===== config.mk =====
export PLATFORM = asap7
export DESIGN_NAME = tug_score_keeper_flat
export DESIGN_NICKNAME = d
export VERILOG_FILES = /design/src/rtl/tug_pkg.sv /design/src/rtl/tug_score_keeper_if.sv /design/src/rtl/tug_pos_encoder.sv /design/src/rtl/tug_score_keeper.sv /design/src/flat_wrapper.sv
export SDC_FILE = /design/constraint.sdc
export NUM_CORES = 1
export LEC_CHECK = 0
export ABC_AREA = 1
export CORE_ASPECT_RATIO = 1.2
export CORE_MARGIN = 3
export CORE_UTILIZATION = 40
export CORNER = BC
export CTS_CLUSTER_SIZE = 14
export DETAILED_ROUTE_END_ITERATION = 12
export DONT_BUFFER_PORTS = 1
export RECOVER_POWER = 25
export SYNTH_ARGS = -nofsm -noshare
export SYNTH_HDL_FRONTEND = slang
export SYNTH_SLANG_ARGS = --single-unit

===== constraint.sdc =====
# times in ps, capacitances in fF
create_clock -name clk -period 290 [get_ports clk]
set_input_delay 0 -clock clk [delete_from_list [all_inputs] [get_ports clk]]
set_output_delay 0 -clock clk [all_outputs]
set_load 5 [all_outputs]

===== src/rtl/tug_pkg.sv =====
// Shared constants and types for the tug-of-war score keeper.
//   LED_W / POS_W : rope vector width and encoded index width
//   *_IDX         : rope indices of the centre and the two ends
//   tug_state_e   : referee FSM state encoding (visible on the debug port)
package tug_pkg;
  localparam int LED_W      = 15;
  localparam int POS_W      = 4;
  localparam int CENTER_IDX = 7;
  localparam int LEFT_IDX   = 14;
  localparam int RIGHT_IDX  = 0;

  typedef enum logic [1:0] {
    IDLE      = 2'd0,
    PLAY      = 2'd1,
    ROUND_END = 2'd2,
    MATCH_END = 2'd3
  } tug_state_e;
endpackage


===== src/rtl/tug_score_keeper_if.sv =====
// Bus between the game side and the score keeper.
//   S, led          : start level and rope vector (game side -> keeper)
//   pos..state      : referee results (keeper -> observer)
// master = game/observer side, slave = score keeper.
interface tug_score_keeper_if;
  import tug_pkg::*;

  logic                 S;
  logic [LED_W-1:0]     led;
  logic [POS_W-1:0]     pos;
  logic                 pos_valid;
  logic                 pattern_err;
  logic [3:0]           score_l;
  logic [3:0]           score_r;
  logic                 round_win_l;
  logic                 round_win_r;
  logic                 match_over;
  logic                 match_winner;
  logic [1:0]           state;

  modport master (
    output S, led,
    input  pos, pos_valid, pattern_err, score_l, score_r,
           round_win_l, round_win_r, match_over, match_winner, state
  );

  modport slave (
    input  S, led,
    output pos, pos_valid, pattern_err, score_l, score_r,
           round_win_l, round_win_r, match_over, match_winner, state
  );
endinterface


===== src/rtl/tug_pos_encoder.sv =====
// Combinational one-hot to index encoder for the rope vector.
//   led     : rope vector
//   idx     : index of the set bit (meaningless unless one_hot)
//   one_hot : exactly one bit of led is set
module tug_pos_encoder
  import tug_pkg::*;
(
  input  logic [LED_W-1:0] led,
  output logic [POS_W-1:0] idx,
  output logic             one_hot
);

  always_comb begin
    idx = '0;
    for (int i = 0; i < LED_W; i++) begin
      if (led[i]) idx = POS_W'(i);
    end
    // x & (x-1) clears the lowest set bit; zero result means at most one bit.
    one_hot = (led != '0) && ((led & (led - 1'b1)) == '0);
  end

endmodule


===== src/rtl/tug_score_keeper.sv =====
// Referee for the tug-of-war game: registers the encoded rope position,
// filters end-of-rope patterns over HOLD_CYCLES, keeps per-player round
// scores and declares a match winner at WIN_ROUNDS round wins.
//   clk, rst : clock and synchronous active-high reset
//   bus      : slave side of tug_score_keeper_if (S, led in; results out)
module tug_score_keeper
  import tug_pkg::*;
#(
  parameter int HOLD_CYCLES = 4,
  parameter int WIN_ROUNDS  = 3
) (
  input logic              clk,
  input logic              rst,
  tug_score_keeper_if.slave bus
);

  localparam logic [3:0]       HOLD_LIM = 4'(HOLD_CYCLES);
  localparam logic [3:0]       WIN_LIM  = 4'(WIN_ROUNDS);
  localparam logic [POS_W-1:0] POS_C    = POS_W'(CENTER_IDX);
  localparam logic [POS_W-1:0] POS_L    = POS_W'(LEFT_IDX);
  localparam logic [POS_W-1:0] POS_R    = POS_W'(RIGHT_IDX);

  logic [POS_W-1:0] enc_idx;
  logic             enc_one_hot;

  logic [POS_W-1:0] pos_q, pos_d;
  logic             pos_valid_q, pos_valid_d;
  logic             pattern_err_q, pattern_err_d;
  logic             s_q, s_d;
  logic [3:0]       hold_cnt_q, hold_cnt_d;
  logic [3:0]       score_l_q, score_l_d;
  logic [3:0]       score_r_q, score_r_d;
  logic             win_l_q, win_l_d;
  logic             win_r_q, win_r_d;
  logic             winner_q, winner_d;
  tug_state_e       state_q, state_d;

  logic s_rise, at_left, at_right, at_center;

  tug_pos_encoder u_enc (
    .led     (bus.led),
    .idx     (enc_idx),
    .one_hot (enc_one_hot)
  );

  // Position stage: invalid patterns keep the last good index.
  always_comb begin
    pos_d         = enc_one_hot ? enc_idx : pos_q;
    pos_valid_d   = enc_one_hot;
    pattern_err_d = ~enc_one_hot;
    s_d           = bus.S;
  end

  // All FSM decisions look at the registered position, hence the
  // one-cycle lag behind led.
  assign s_rise    = bus.S & ~s_q;
  assign at_left   = pos_valid_q && (pos_q == POS_L);
  assign at_right  = pos_valid_q && (pos_q == POS_R);
  assign at_center = pos_valid_q && (pos_q == POS_C);

  always_comb begin
    state_d    = state_q;
    hold_cnt_d = '0;
    score_l_d  = score_l_q;
    score_r_d  = score_r_q;
    win_l_d    = 1'b0;
    win_r_d    = 1'b0;
    winner_d   = winner_q;

    case (state_q)
      IDLE: begin
        if (s_rise) begin
          score_l_d = '0;
          score_r_d = '0;
          state_d   = PLAY;
        end
      end

      PLAY: begin
        if (at_left || at_right) begin
          // The cycle that would bring the count to HOLD_LIM is the win.
          if (hold_cnt_q == HOLD_LIM - 4'd1) begin
            state_d = ROUND_END;
            if (at_left) begin
              win_l_d = 1'b1;
              if (score_l_q < WIN_LIM) score_l_d = score_l_q + 4'd1;
              if (score_l_q + 4'd1 == WIN_LIM) begin
                state_d  = MATCH_END;
                winner_d = 1'b0;
              end
            end else begin
              win_r_d = 1'b1;
              if (score_r_q < WIN_LIM) score_r_d = score_r_q + 4'd1;
              if (score_r_q + 4'd1 == WIN_LIM) begin
                state_d  = MATCH_END;
                winner_d = 1'b1;
              end
            end
          end else begin
            hold_cnt_d = hold_cnt_q + 4'd1;
          end
        end
      end

      ROUND_END: begin
        if (at_center) state_d = PLAY;
      end

      MATCH_END: begin
        if (s_rise) begin
          score_l_d = '0;
          score_r_d = '0;
          state_d   = PLAY;
        end
      end

      default: state_d = IDLE;
    endcase
  end

  always_ff @(posedge clk) begin
    if (rst) begin
      pos_q         <= POS_C;
      pos_valid_q   <= 1'b0;
      pattern_err_q <= 1'b0;
      s_q           <= 1'b0;
      hold_cnt_q    <= '0;
      score_l_q     <= '0;
      score_r_q     <= '0;
      win_l_q       <= 1'b0;
      win_r_q       <= 1'b0;
      winner_q      <= 1'b0;
      state_q       <= IDLE;
    end else begin
      pos_q         <= pos_d;
      pos_valid_q   <= pos_valid_d;
      pattern_err_q <= pattern_err_d;
      s_q           <= s_d;
      hold_cnt_q    <= hold_cnt_d;
      score_l_q     <= score_l_d;
      score_r_q     <= score_r_d;
      win_l_q       <= win_l_d;
      win_r_q       <= win_r_d;
      winner_q      <= winner_d;
      state_q       <= state_d;
    end
  end

  assign bus.pos          = pos_q;
  assign bus.pos_valid    = pos_valid_q;
  assign bus.pattern_err  = pattern_err_q;
  assign bus.score_l      = score_l_q;
  assign bus.score_r      = score_r_q;
  assign bus.round_win_l  = win_l_q;
  assign bus.round_win_r  = win_r_q;
  assign bus.match_over   = (state_q == MATCH_END);
  assign bus.match_winner = winner_q;
  assign bus.state        = state_q;

endmodule


===== src/flat_wrapper.sv =====
// flat-port wrapper written by rule: the top's interface ports become plain ports
module tug_score_keeper_flat import tug_pkg::*;
#(
  parameter int HOLD_CYCLES = 4,
  parameter int WIN_ROUNDS  = 3
)
  (clk, rst, bus_S, bus_led, bus_pos, bus_pos_valid, bus_pattern_err, bus_score_l, bus_score_r, bus_round_win_l, bus_round_win_r, bus_match_over, bus_match_winner, bus_state);
  tug_score_keeper_if bus_i ();
  input logic clk;
  input logic rst;
  input wire logic [$bits(bus_i.S)-1:0] bus_S;
  input wire logic [$bits(bus_i.led)-1:0] bus_led;
  output wire logic [$bits(bus_i.pos)-1:0] bus_pos;
  output wire logic [$bits(bus_i.pos_valid)-1:0] bus_pos_valid;
  output wire logic [$bits(bus_i.pattern_err)-1:0] bus_pattern_err;
  output wire logic [$bits(bus_i.score_l)-1:0] bus_score_l;
  output wire logic [$bits(bus_i.score_r)-1:0] bus_score_r;
  output wire logic [$bits(bus_i.round_win_l)-1:0] bus_round_win_l;
  output wire logic [$bits(bus_i.round_win_r)-1:0] bus_round_win_r;
  output wire logic [$bits(bus_i.match_over)-1:0] bus_match_over;
  output wire logic [$bits(bus_i.match_winner)-1:0] bus_match_winner;
  output wire logic [$bits(bus_i.state)-1:0] bus_state;
  assign bus_i.S = bus_S;
  assign bus_i.led = bus_led;
  assign bus_pos = bus_i.pos;
  assign bus_pos_valid = bus_i.pos_valid;
  assign bus_pattern_err = bus_i.pattern_err;
  assign bus_score_l = bus_i.score_l;
  assign bus_score_r = bus_i.score_r;
  assign bus_round_win_l = bus_i.round_win_l;
  assign bus_round_win_r = bus_i.round_win_r;
  assign bus_match_over = bus_i.match_over;
  assign bus_match_winner = bus_i.match_winner;
  assign bus_state = bus_i.state;
  tug_score_keeper #(.HOLD_CYCLES(HOLD_CYCLES), .WIN_ROUNDS(WIN_ROUNDS)) u_core (.clk(clk), .rst(rst), .bus(bus_i));
endmodule

Word level (Yosys, flattened, before mapping)
Index checks and enable logic that the tools add are counted.
{"block": "totals", "register_bits": 24, "latchBits": 0, "mem_bits_rw": 0, "romBits": 0, "output_inout_bits": 20, "elab_cells": 97, "memories": 0}
{"block": "op_classes", "add_sub_neg": 4, "n_mul": 0, "div_mod_pow": 0, "order_cmp": 2, "eq_ne": 17, "shifts": 0, "mux": 38, "n_bitwise": 7, "reduce_logical": 18}
{"cell": "$mux W4", "n": 22}
{"cell": "$pmux W4 S2", "n": 2}
{"cell": "$and A15 B15 Y15", "n": 1}
{"cell": "$logic_not A15 Y1", "n": 1}
{"cell": "$reduce_bool A15 Y1", "n": 1}
{"cell": "$sub A15 B1 Y15 const B", "n": 1}
{"cell": "$ne A2 B1 Y1 const B", "n": 7}
{"cell": "$add A4 B1 Y4 const B", "n": 3}
{"cell": "$eq A4 B2 Y1 const B", "n": 3}
{"cell": "$reduce_and A6 Y1", "n": 2}
{"cell": "$mux W2", "n": 5}
{"cell": "$lt A4 B2 Y1 const B", "n": 2}
{"cell": "$mux W1", "n": 8}
{"cell": "$reduce_or A4 Y1", "n": 2}
{"cell": "$pmux W2 S3", "n": 1}
{"cell": "$not A1 Y1", "n": 5}
{"cell": "$reduce_and A5 Y1", "n": 1}
{"cell": "$eq A2 B2 Y1 const B", "n": 2}
{"cell": "$eq A4 B3 Y1 const B", "n": 1}
{"cell": "$eq A4 B4 Y1 const B", "n": 1}
{"cell": "$logic_and A1 B1 Y1", "n": 4}
{"cell": "$logic_not A4 Y1", "n": 1}
{"cell": "$ne A2 B2 Y1 const B", "n": 2}
{"cell": "$reduce_and A4 Y1", "n": 1}
{"cell": "6 further kinds", "n": 7}

Logic depth before layout (Yosys ltp)
Gate-level depths: netlist of run 1.
{"block": "depth", "word_depth": 14, "mapped_depth": 9, "ltp_nobuf": 9}

Cells and area by module
A second synthesis of run 1 with hierarchy kept.
{"block": "unflattened", "hier_cells": 205, "hier_area_um2": 25.107}
{"mod": "tug_score_keeper", "n_inst": 1, "cells_per_inst": 143, "area_per_inst_um2": 18.837}
{"mod": "tug_pos_encoder", "n_inst": 1, "cells_per_inst": 62, "area_per_inst_um2": 6.269}

Least setup slack after synthesis of run 1
Ideal clock, no wire load.
{"block": "synth_timing", "kind": "register to register", "start": "reg u_core.pos_q[3], in the netlist u_core.bus.pos[3]", "end": "reg u_core.score_r_q[0], in the netlist u_core.bus.score_r[0]", "t_arrival_ps": 173.6, "slack_ps": 102.2, "stages_incl_launch_ff": 8, "synth_period_minus_slack_ps": 187.8, "cell_sequence": "DFFHQNx1 INVx4 AND3x1 AND3x4 INVx1 AO21x1 AO21x1 AOI21x1"}
{"block": "synth_via", "elab_chain_cells": 5, "word_cells_on_any_way": 8}
{"element": "start: declaration", "line": "tug_score_keeper.sv:26", "rtl": "logic [POS_W-1:0] pos_q, pos_d;"}
{"element": "start signal: assignment", "line": "tug_score_keeper.sv:135", "rtl": "pos_q <= pos_d;"}
{"element": "$eq A4 B4 Y1 / $logic_not A4 Y1 (equally long branches)", "line": "tug_score_keeper.sv:57, tug_score_keeper.sv:58"}
{"element": "$logic_and A1 B1 Y1, on equally long branches", "line": "tug_score_keeper.sv:57, tug_score_keeper.sv:58"}
{"element": "$logic_or A1 B1 Y1", "line": "tug_score_keeper.sv:80", "rtl": "if (at_left || at_right) begin"}
{"element": "$ne A2 B1 Y1 (no line)"}
{"element": "$reduce_and A6 Y1 (no line) *"}
{"element": "end signal: assignment", "line": "tug_score_keeper.sv:141", "rtl": "score_r_q <= score_r_d;"}
{"element": "end: declaration", "line": "tug_score_keeper.sv:32", "rtl": "logic [3:0] score_r_q, score_r_d;"}
Every way passes the cells marked *; elsewhere a longest branch is shown, timed or not.
A chain may end at the register's enable or synchronous reset.

Worst setup path after layout of run 1
{"block": "layout_timing", "start": "reg u_core.pos_q[3], in the netlist u_core.bus.pos[3]", "end": "reg u_core.score_r_q[1], in the netlist u_core.bus.score_r[1]"}
Same word-level chain as after synthesis.

==> results of run 1 <==
-- how the worst min path moves through the flow --
| stage | startpoint | endpoint | slack [ps] | cells after the start |
|---|---|---|---|---|
| 2_1_floorplan | bus_led[14] | u_core.bus.pos[1]$_SDFFE_PP1P_ | 2 | 2 |
| 3_3_place_gp | rst | u_core.bus.score_r[0]$_SDFFE_PP0P_ | -4 | 1 |
| 3_5_place_dp | rst | u_core.bus.score_r[1]$_SDFFE_PP0P_ | -3 | 1 |
| 4_1_cts | bus_led[13] | u_core.bus.pos[1]$_SDFFE_PP1P_ | 0.09 | 5 |
| 5_1_grt | bus_led[13] | u_core.bus.pos[1]$_SDFFE_PP1P_ | 1 | 5 |
| 6_report | bus_led[13] | u_core.bus.pos[1]$_SDFFE_PP1P_ | 0.3 | 5 |
-- through the flow --
stage,util,hold slack (ps),cells,power [mW],setup slack [ps]
floorplan,-,1.56,203,0.168,102
global placement,0.451,-3.72,261,0.169,85.4
detailed placement,0.451,-3.48,261,0.169,83.7
CTS,0.482,0.0864,285,0.223,72.3
global route,0.479,1.47,285,0.228,59.8
finish,0.479,0.294,285,0.221,69.7
-- tightest hold or removal path, cell delays in order --
cell	delay, ps
NOR2x1	10
AOI21x1	8
BUFx2	12
AOI21x1	6
BUFx2	13
-- flip-flops by register name (all words and copies together), names as in the netlist --
name                     cells
u_core.s_q                   1
u_core.bus.match_winner      1
u_core.bus.score_l           4
u_core.bus.round_win_l       1
u_core.bus.pos_valid         1
u_core.bus.round_win_r       1
u_core.hold_cnt_q            4
u_core.bus.score_r           4
u_core.bus.state             2
u_core.bus.pattern_err       1
u_core.bus.pos               4
-- routing by layer --
| layer | part of all wire | up-vias | wire (um) |
|---|---|---|---|
| M1 | - | 686 | - |
| M2 | 0.31 | 787 | 144 |
| M3 | 0.49 | 56 | 227 |
| M4 | 0.15 | 24 | 68 |
| M5 | 0.045 | 2 | 21 |
| M6 | 0 | 0 | 0 |
| M7 | 0 | - | 0 |
-- final cells by class --
type,instances,area share
sequential,24,0.257
clock buffer,3,0.00803
inverter,45,0.0739
tap,60,0.0642
multi-input combinational,132,0.541
timing repair buffer,21,0.0562
-- layout by cell type (no fill, tap or decap), drive strengths merged --
cell / count
NAND3: 8
OR4: 1
OR5: 2
NAND2: 17
OA21: 4
INV: 45
AND2: 5
NOR2: 40
NOR3: 2
OAI21: 14
AND3: 6
XNOR2: 2
XOR2: 1
AOI221: 1
AND5: 1
DFFHQN: 24
AO21: 7
AO22: 1
AOI211: 2
BUF: 24
AOI21: 17
AND4: 1
-- what timing repair did --
item / CTS / global route
setup endpoints to repair: 0 / 0
hold buffers: 21 / 0
endpoints found under the hold margin: 23 / 0
-- report_power, final --
group / internal (mW) / total [mW] / switching, mW
logic: 0.0156 / 0.0435 / 0.0279
clock network: 0.0142 / 0.0495 / 0.0353
registers: 0.125 / 0.127 / 0.00213
total: 0.155 / 0.221 / 0.0654
-- cells by family after synthesis --
| group | share of synthesized area |
|---|---|
| and+or+nand+nor | 0.373 |
| buffers and inverters | 0.0956 |
| AOI/OAI and AO/OA | 0.221 |
| DFF | 0.291 |
| xor gates and xnor gates | 0.0200 |
==> key figures, run 1 <==
Routing
  – DRC: 0
  – DRT Pass-1 Iters: 4
  – Via-to-Cell Ratio: 5.46
  – Post-route ant nets: 0
  – Via count: 1555
  – DRT Wirelength: around 460 um
  – 1st-iter DRT viols: 6
  – Per-cell routed wire length: between 1.5 and 2 um

Final layout
  – Register Area: roughly 7 um^2
  – Ant diodes: 0
  – Share of cells above drive strength 1: 0.222
  – Post-route cell area: between 20 and 30 um^2
  – Area used by multi-input combinational logic: between 10 and 15 um^2
  – Number of fillers in the final layout: between 300 and 400
  – Fin nets: 245
  – Area growth, synth to finish: 13.1%

CTS
  – Clock-pin slew on the worst setup and hold paths: ~27 ps
  – Worst skew pair latency: around 35 ps
  – Post-cts resize count: 0
  – CTS Buf Count: 3
  – Post-CTS Setup Repair Bufs: 0
  – Root Driver: BUFx2
  – Clk buf depth: 2
  – CTS tree: built
  – Htree depth: 1
  – Clock sink count: 24

Setup path
  – CP top delay family: compound AO/OA/AOI/OAI gates
  – R2r setup slk: ~70 ps
  – Worst Setup SP: u_core.bus.pos[3]$_SDFFE_PP0P_
  – Worst Setup Start Kind: register
  – Setup CP Type: register to register
  – Crit path cell chain: INVx1, AND3x1, AND3x4, INVx1, AO21x1, AO21x1, AOI21x1, BUFx2
  – Levels on crit path: 8
  – Worst path slowest cell: DFFHQNx1
  – R2r startpoint: u_core.bus.pos[3]$_SDFFE_PP0P_
  – WP data required: 319 ps
  – Worst R2R Path Depth: 8
  – Worst setup endpoint: u_core.bus.score_r[1]$_SDFFE_PP0P_
  – Capture point of the worst reg-to-reg path: u_core.bus.score_r[1]$_SDFFE_PP0P_
  – Crit path max fanout: 6
  – CP bufs+invs: 3
  – CP Capture Type: register
  – CP peak stage delay: 46 ps
  – Arrival time at the worst endpoint: roughly 250 ps

STA
  – Worst slew pin tran: approximately 67 ps
  – F_max: about 4500 MHz
  – RSZ-0062 raised after global routing: false
  – Count of final hold-check violations: 0
  – Period utilisation layout: 0.760
  – Clock Skew: between 2 and 3 ps
  – Final setup violation count: 0
  – Relative slew slack: 0.790
  – Fin. max-slew vios: 0
  – Tmin final: roughly 220 ps
  – Sum of negative setup slack: 0 ps

GRT
  – M2 usage: 0.0476
  – Total GRT Usage: 0.0303
  – M4 Resource Use GR: 0.0220
  – Global-route wire length before repair: roughly 750 um
  – GRT overflow: 0
  – Largest net degree at the start of global routing: 13
  – Number of global-route vias before repair: 1644
  – GRT busiest layer: M3
  – GR Util M3: 0.0654

Die
  – Die Area: around 190 um^2
  – Die Wd: 13.1 um
  – Starting density of the core: 0.424
  – Row count: 30
  – Ports: 38
  – Placeable core region: about 57 um^2
  – Chip height: about 15 um

Yosys
  – Area share of the leading cell type in the synthesized netlist: 0.291
  – Yosys reg bits: 24
  – Syn_area_per_cell: ~0.12 um^2
  – Synth Instances: between 200 and 250
  – Yosys top cell by area: DFFHQNx1
  – Most frequent cells after synthesis: INVx1 (40), NOR2x1 (32), DFFHQNx1 (24), AOI21x1 (17), OAI21x1 (14)
  – Synth top area cells: DFFHQNx1 (29%), NOR2x1 (12%), AOI21x1 (8.2%)
  – Netlist Area Pre-Place: about 24 um^2
  – Most common cell in the netlist: INVx1
  – Syn nets: between 200 and 250
  – Top_reg_cell synth: DFFHQNx1
  – Synthesis Warnings: 1
  – Seq/Total Area, Yosys: 0.291
  – Library cells used by synthesis: 30
  – Fraction of registers with async set/reset: 0

Run status
  – Status: finished clean

Min path
  – Worst min path class: input port to register

Placement
  – Dpl cell area: ~26 um^2
  – Dpl hpwl: between 300 and 400 um
  – I/O Buffers: 0
  – GP Congestion: ~0.52

Flow run
  – Max-cap violations: 0

Power
  – VDD IR max: between 1.5 and 2 mV
  – Pwr/cell area: 8100 nW/um^2
  – P_leak: about 15 nW
Power figures use the tool's default switching activity.
==> run 2, diff against run 1 <==
Settings changed: ABC_AREA 1 to 0.
Clock period 290 ps to 195 ps, I/O delays scaled along.
==> run 2 against run 1 <==
Clock power increased by 83%. Critical path depth decreased by 2. Clock skew increased by 1.1 ps. Sequential share of layout area increased by 2.0 points. Combinational power increased by 3%. Area after synthesis decreased by 13%.
==> key figures, run 2 <==
Final layout
  – Area growth, synth to finish: 21.1%
  – Share of cells above drive strength 1: 0.406
  – Finished Core Util: 0.513
  – Fin nets: roughly 230
  – Most frequent cells in the layout: INVx1 (32), BUFx2 (24), DFFHQNx1 (23)
  – Ant diodes: 0
  – Most common cell after layout, fill and taps aside: INVx1
  – Non-filler cells, final: 268

GRT
  – GRT overflow: 0
  – GR Util M3: 0.0733
  – Largest net degree at the start of global routing: 16
  – Number of global-route vias before repair: ~1.6k
  – Total GRT Usage: 0.0340
  – M2 usage: 0.0539
  – M4 Resource Use GR: 0.0243
  – GRT busiest layer: M3
  – Global-route wire length before repair: approximately 770 um

Power
  – Seq pwr share: 0.580
  – Clock share of power: 0.281
  – Sw frac: 0.249
  – Pwr/cell area: 12700 nW/um^2
  – Logic pwr share: 0.139
  – VDD IR max: between 2 and 3 mV
  – P_leak: 16.6 nW
  – Psw: ~0.08 mW
  – Pint: ~0.24 mW

Routing
  – Via-to-Cell Ratio: just over 6
  – Via count: 1625
  – DRT Wirelength: 504 um
  – DRC: 0
  – 1st-iter DRT viols: 49
  – Post-route ant nets: 0
  – DRT Pass-1 Iters: 3
  – Per-cell routed wire length: about 1.9 um

Min path
  – Worst min path class: input port to register
  – Hold endpoint: u_core.bus.pos[1]$_SDFFE_PP1P_
  – Worst Hold Depth: 4
  – Hold Path Origin: bus_led[10]

Setup path
  – Arrival time at the worst endpoint: 219 ps
  – R2r startpoint: u_core.bus.pos[1]$_SDFFE_PP1P_
  – CP bufs+invs: 0
  – CP peak stage delay: about 42 ps
  – Worst R2R Path Depth: 6
  – Worst Setup Start Kind: register
  – Worst path slowest cell: DFFHQNx1
  – CP Capture Type: register
  – Levels on crit path: 6
  – CP most frequent cell: OR4x1
  – Setup CP Type: register to register
  – WP data required: 225 ps
  – Crit path max fanout: 5
  – Crit path cell chain: OR2x2, OR4x1, OR4x1, OR4x1, OA21x2, NOR2x1
  – CP top delay family: simple AND/OR/NAND/NOR gates
  – Capture point of the worst reg-to-reg path: u_core.bus.score_l[0]$_SDFFE_PP0P_
  – R2r setup slk: ~5.9 ps

Die
  – Die Wd: between 10 and 15 um
  – Ports: 38
  – Row count: 28
  – Chip height: approximately 14 um
  – Die Area: roughly 180 um^2
  – Starting density of the core: 0.423
  – Placeable core region: 49.4 um^2

CTS
  – Post-CTS Setup Repair Bufs: 0
  – Htree depth: 1
  – Post-cts resize count: 0
  – CTS tree: built
  – Clk buf depth: 2
  – Clock-pin slew on the worst setup and hold paths: just under 30 ps
  – Worst skew pair latency: between 30 and 40 ps
  – Clock sink count: 24
  – CTS Buf Count: 3
  – Root Driver: BUFx2

Yosys
  – Netlist Area Pre-Place: 20.9 um^2
  – Yosys reg bits: 24
  – Most common cell in the netlist: INVx1
  – Seq/Total Area, Yosys: 0.335
  – Synth Instances: approximately 180
  – Top_reg_cell synth: DFFHQNx1
  – Syn nets: 195
  – Fraction of registers with async set/reset: 0
  – Syn_area_per_cell: between 0.1 and 0.15 um^2
  – Synthesis Warnings: 1
  – Library cells used by synthesis: 34
  – Area share of the leading cell type in the synthesized netlist: 0.335
  – Most frequent cells after synthesis: INVx1 (34), DFFHQNx1 (24), NOR2x1 (13), AND3x1 (11), AO21x1 (9)
  – Yosys top cell by area: DFFHQNx1
  – Synth top area cells: DFFHQNx1 (33%), INVx1 (7.1%), NOR2x1 (5.4%)

STA
  – Worst slew pin tran: 74.8 ps
  – F_max: ~5300 MHz
  – Clock Skew: slightly above 4 ps
  – Fin. max-slew vios: 0
  – Tmin final: 189 ps
  – Relative slew slack: 0.766
  – RSZ-0062 raised after global routing: false
  – Count of final hold-check violations: 0
  – Final setup violation count: 0
  – Period utilisation layout: 0.970

Placement
  – I/O Buffers: 0
  – Dpl hpwl: about 420 um
  – Placed insts: 247
  – GP Congestion: 0.505

Run status
  – Status: finished clean

Flow run
  – Max-cap violations: 0
==> run 2: cells by family (layout without fill, tap and decap cells) <==
family	Yosys count	in the layout	share of synthesized area
fa+ha+maj	2	2	0.0126
flops	24	24	0.335
buf+inv	41	76	0.100
compound gates	37	37	0.206
simple gates	70	70	0.323
xor+xnor	3	3	0.0230
==> run 2: worst max-delay path by stage <==
stage / to / start / slack, ps
2_1_floorplan: u_core.bus.score_l[0]$_SDFFE_PP0P_ / u_core.bus.state[1]$_SDFFE_PP0P_ / -1
6_report: u_core.bus.score_l[0]$_SDFFE_PP0P_ / u_core.bus.pos[1]$_SDFFE_PP1P_ / 6
3_3_place_gp: u_core.bus.pos[3]$_SDFFE_PP0P_ / bus_led[4] / 5
4_1_cts: u_core.bus.score_l[0]$_SDFFE_PP0P_ / u_core.bus.pos[1]$_SDFFE_PP1P_ / 6
5_1_grt: u_core.bus.score_l[0]$_SDFFE_PP0P_ / u_core.bus.pos[1]$_SDFFE_PP1P_ / 3
3_5_place_dp: u_core.bus.pos[3]$_SDFFE_PP0P_ / bus_led[4] / 1
==> run 2: power groups by stage <==
| stage | registers [mW] | logic [mW] | clock network [mW] |
|---|---|---|---|
| 2_1_floorplan | 0.195 | 0.0344 | 0 |
| 3_3_place_gp | 0.195 | 0.0361 | 0 |
| 3_5_place_dp | 0.195 | 0.0365 | 0 |
| 4_1_cts | 0.187 | 0.0451 | 0.0929 |
| 5_1_grt | 0.187 | 0.0469 | 0.0974 |
| 6_report | 0.187 | 0.0447 | 0.0907 |
==> run 2: layer usage <==
layer  vias to the layer above  wire [um]
M1                         682          -
M2                         836        161
M3                          85        251
M4                          22         70
M5                           0         20
M6                           0          0
M7                           -          0
==> run 2: per-stage QoR <==
stage          hold slack [ps]  total power, mW  TNS (ps)  setup WS (ps)  instance area [um^2]
3_3_place_gp             -3.12            0.231         0           4.60                  23.8
6_report                 0.807            0.323         0           5.89                  25.3
4_1_cts                  0.692            0.325         0           6.15                  25.4
2_1_floorplan             2.96            0.229     -1.34          -1.34                  21.0
3_5_place_dp             -3.35            0.231         0           1.17                  23.8
5_1_grt                  0.441            0.332         0           2.81                  25.3
==> run 2: worst register-to-register path: cells and delay by family, from the launching register on <==
family	cells	stage delay [ps]
simple gates	5	126
flops	1	42
compound gates	1	14
==> run 2: final cells by class <==
cell class,count,area (um^2)
multi-input combinational,112,11.8
timing repair buffer,38,3.02
sequential,24,7.01
fill,278,24.1
tap,56,1.63
clock buffer,4,0.335
inverter,34,1.52
==> run 2: timing repair <==
action,CTS,global route
hold buffers,17,0
setup endpoints to repair,0,0
hold endpoints to repair,21,0
==> run 3, diff against run 2 <==
Settings changed: PLACE_DENSITY set to 0.69.
==> run 3 against run 2 <==
Utilization grew 0.35 points. Combinational power grew 3%. Hold slack gained 1.2 ps. Worst setup slack gained 2.5 ps. Clock skew shrank 0.88 ps. Flip-flop and latch count is the same. Final cell count grew 0.75%. Total power shrank 2.2%. First-iteration DRC count grew 20%. Maximum frequency grew 1.3%.
==> key figures, run 3 (synthesis gave the netlist of run 2 again) <==
Run status
  – Status: finished clean

Placement
  – Setup WS pre-CTS: about 0.018 ps
  – Dpl cell area: between 20 and 25 um^2
  – GP Congestion: 0.543
  – Placed insts: between 200 and 250
  – Dpl hpwl: approximately 420 um
  – I/O Buffers: 0

Power
  – P_leak: 17.0 nW
  – Pwr/cell area: around 12000 nW/um^2
  – VDD IR max: 3.08 mV
  – Total power: ~0.32 mW

STA
  – Tmin final: 187 ps
  – PnR worst setup slack: between 8 and 9 ps
  – Period utilisation layout: 0.957
  – Clock Skew: ~3.2 ps
  – Worst slew pin tran: roughly 70 ps
  – Sum of negative setup slack: 0 ps
  – Relative slew slack: 0.778
  – F_max: between 5000 and 6000 MHz
  – Count of final hold-check violations: 0
  – Fin. max-slew vios: 0
  – Final setup violation count: 0
  – RSZ-0062 raised after global routing: false

Final layout
  – Ant diodes: 0
  – Area used by multi-input combinational logic: between 10 and 15 um^2
  – Fin nets: about 230
  – Most frequent cells in the layout: INVx1 (32), BUFx2 (26), DFFHQNx1 (23)
  – Most common cell after layout, fill and taps aside: INVx1
  – Area growth, synth to finish: 22.0%
  – Share of cells above drive strength 1: 0.411
  – Non-filler cells, final: between 200 and 300
  – Number of fillers in the final layout: about 250
  – Register Area: 7.01 um^2
  – Post-route cell area: ~26 um^2

Routing
  – Per-cell routed wire length: 1.89 um
  – DRC: 0
  – Via-to-Cell Ratio: around 6.3
  – 1st-iter DRT viols: 59
  – DRT Wirelength: between 500 and 600 um
  – DRT Pass-1 Iters: 4
  – Post-route ant nets: 0
  – Via count: between 1.5k and 2k

CTS
  – Worst skew pair latency: between 30 and 40 ps
  – Clk buf depth: 2
  – CTS Buf Count: 3
  – Clock-pin slew on the worst setup and hold paths: a little under 30 ps
  – Clock sink count: 24
  – Htree depth: 1
  – CTS tree: built
  – Root Driver: BUFx2

Setup path
  – Arrival time at the worst endpoint: between 200 and 250 ps
  – CP peak stage delay: 41 ps
  – Worst R2R Path Depth: 6
  – CP Capture Type: register
  – Worst Setup Start Kind: register
  – CP top delay family: simple AND/OR/NAND/NOR gates
  – Capture point of the worst reg-to-reg path: u_core.bus.score_l[0]$_SDFFE_PP0P_
  – R2r setup slk: around 8.4 ps
  – Crit path cell chain: OR2x2, OR4x1, OR4x1, OR4x1, OA21x2, NOR2x1
  – WP data required: between 200 and 250 ps
  – R2r startpoint: u_core.bus.pos[2]$_SDFFE_PP1P_
  – Crit path max fanout: 5
  – Setup CP Type: register to register
  – Worst path slowest cell: DFFHQNx1
  – CP bufs+invs: 0
  – CP most frequent cell: OR4x1

Flow run
  – Max-cap violations: 0

Die
  – Die Area: approximately 180 um^2
  – Chip height: roughly 14 um
  – Row count: 28
  – Ports: 38
  – Starting density of the core: 0.423
  – Die Wd: roughly 13 um
  – Placeable core region: around 49 um^2

GRT
  – GR Util M3: 0.0709
  – Total GRT Usage: 0.0339
  – Largest net degree at the start of global routing: 16
  – Global-route wire length before repair: between 700 and 800 um
  – GRT overflow: 0
  – M2 usage: 0.0566
  – Number of global-route vias before repair: between 1.5k and 2k
  – M4 Resource Use GR: 0.0218
  – GRT busiest layer: M3

Min path
  – Hold endpoint: u_core.bus.pos[1]$_SDFFE_PP1P_
  – Worst Hold Depth: 4
  – Hold Path Origin: bus_led[10]
  – Worst min path class: input port to register
-- run 3: cell count changes in the layout (fill, tap and decap cells not counted), sizes merged --
cell  previous run  this run
BUF             42        44
-- run 3: repair_timing --
action                                  4_1_cts  5_1_grt
hold buffers                                 18        0
setup buffers                                 0        0
endpoints found under the setup margin        0        0
resized for setup                             0        0
hold endpoints to repair                     20        0
-- run 3: worst min-delay path, cell delays in order --
cell and delay (ps):
OA22x2 16, BUFx6f 14, OAI21x1 6, AO21x1 15
-- run 3: cell type report --
type                    instances  share of cell area
multi-input cells             112               0.463
flip-flops and latches         24               0.275
repair buffers                 40               0.127
well taps                      56              0.0640
inverters                      34              0.0595
clock buffers                   4              0.0114
-- run 3: metrics by stage --
step / hold slack [ps] / util
global route: 1.48 / 0.516
detailed placement: -3.19 / 0.485
finish: 2.00 / 0.516
CTS: 0.865 / 0.517
global placement: -3.78 / 0.485
floorplan: 2.96 / -
-- run 3: how the worst max path moves through the flow --
stage                                     start                                 end  slack (ps)  cells after the start
2_1_floorplan  u_core.bus.state[1]$_SDFFE_PP0P_  u_core.bus.score_l[0]$_SDFFE_PP0P_          -1                      7
3_3_place_gp                         bus_led[0]      u_core.bus.pos[3]$_SDFFE_PP0P_           4                      7
3_5_place_dp                         bus_led[0]      u_core.bus.pos[3]$_SDFFE_PP0P_        0.02                      7
4_1_cts          u_core.bus.pos[2]$_SDFFE_PP1P_  u_core.bus.score_l[0]$_SDFFE_PP0P_           7                      6
5_1_grt          u_core.bus.pos[2]$_SDFFE_PP1P_  u_core.bus.score_l[0]$_SDFFE_PP0P_           2                      6
6_report         u_core.bus.pos[2]$_SDFFE_PP1P_  u_core.bus.score_l[0]$_SDFFE_PP0P_           8                      6
-- run 3: routing by layer --
layer  up-vias  routed length (um)
M7           -                   0
M6           0                   0
M5           0                  29
M4          23                  67
M3         102                 250
M2         886                 162
M1         686                   -
-- run 3: power breakdown --
part | total [mW] | leakage, nW | switching, mW | internal (mW)
registers | 0.187 | 3.86 | 0.00151 | 0.186
logic | 0.0459 | 12.9 | 0.0219 | 0.0240
clock network | 0.0825 | 0.174 | 0.0549 | 0.0276
total | 0.316 | 17.0 | 0.0783 | 0.237
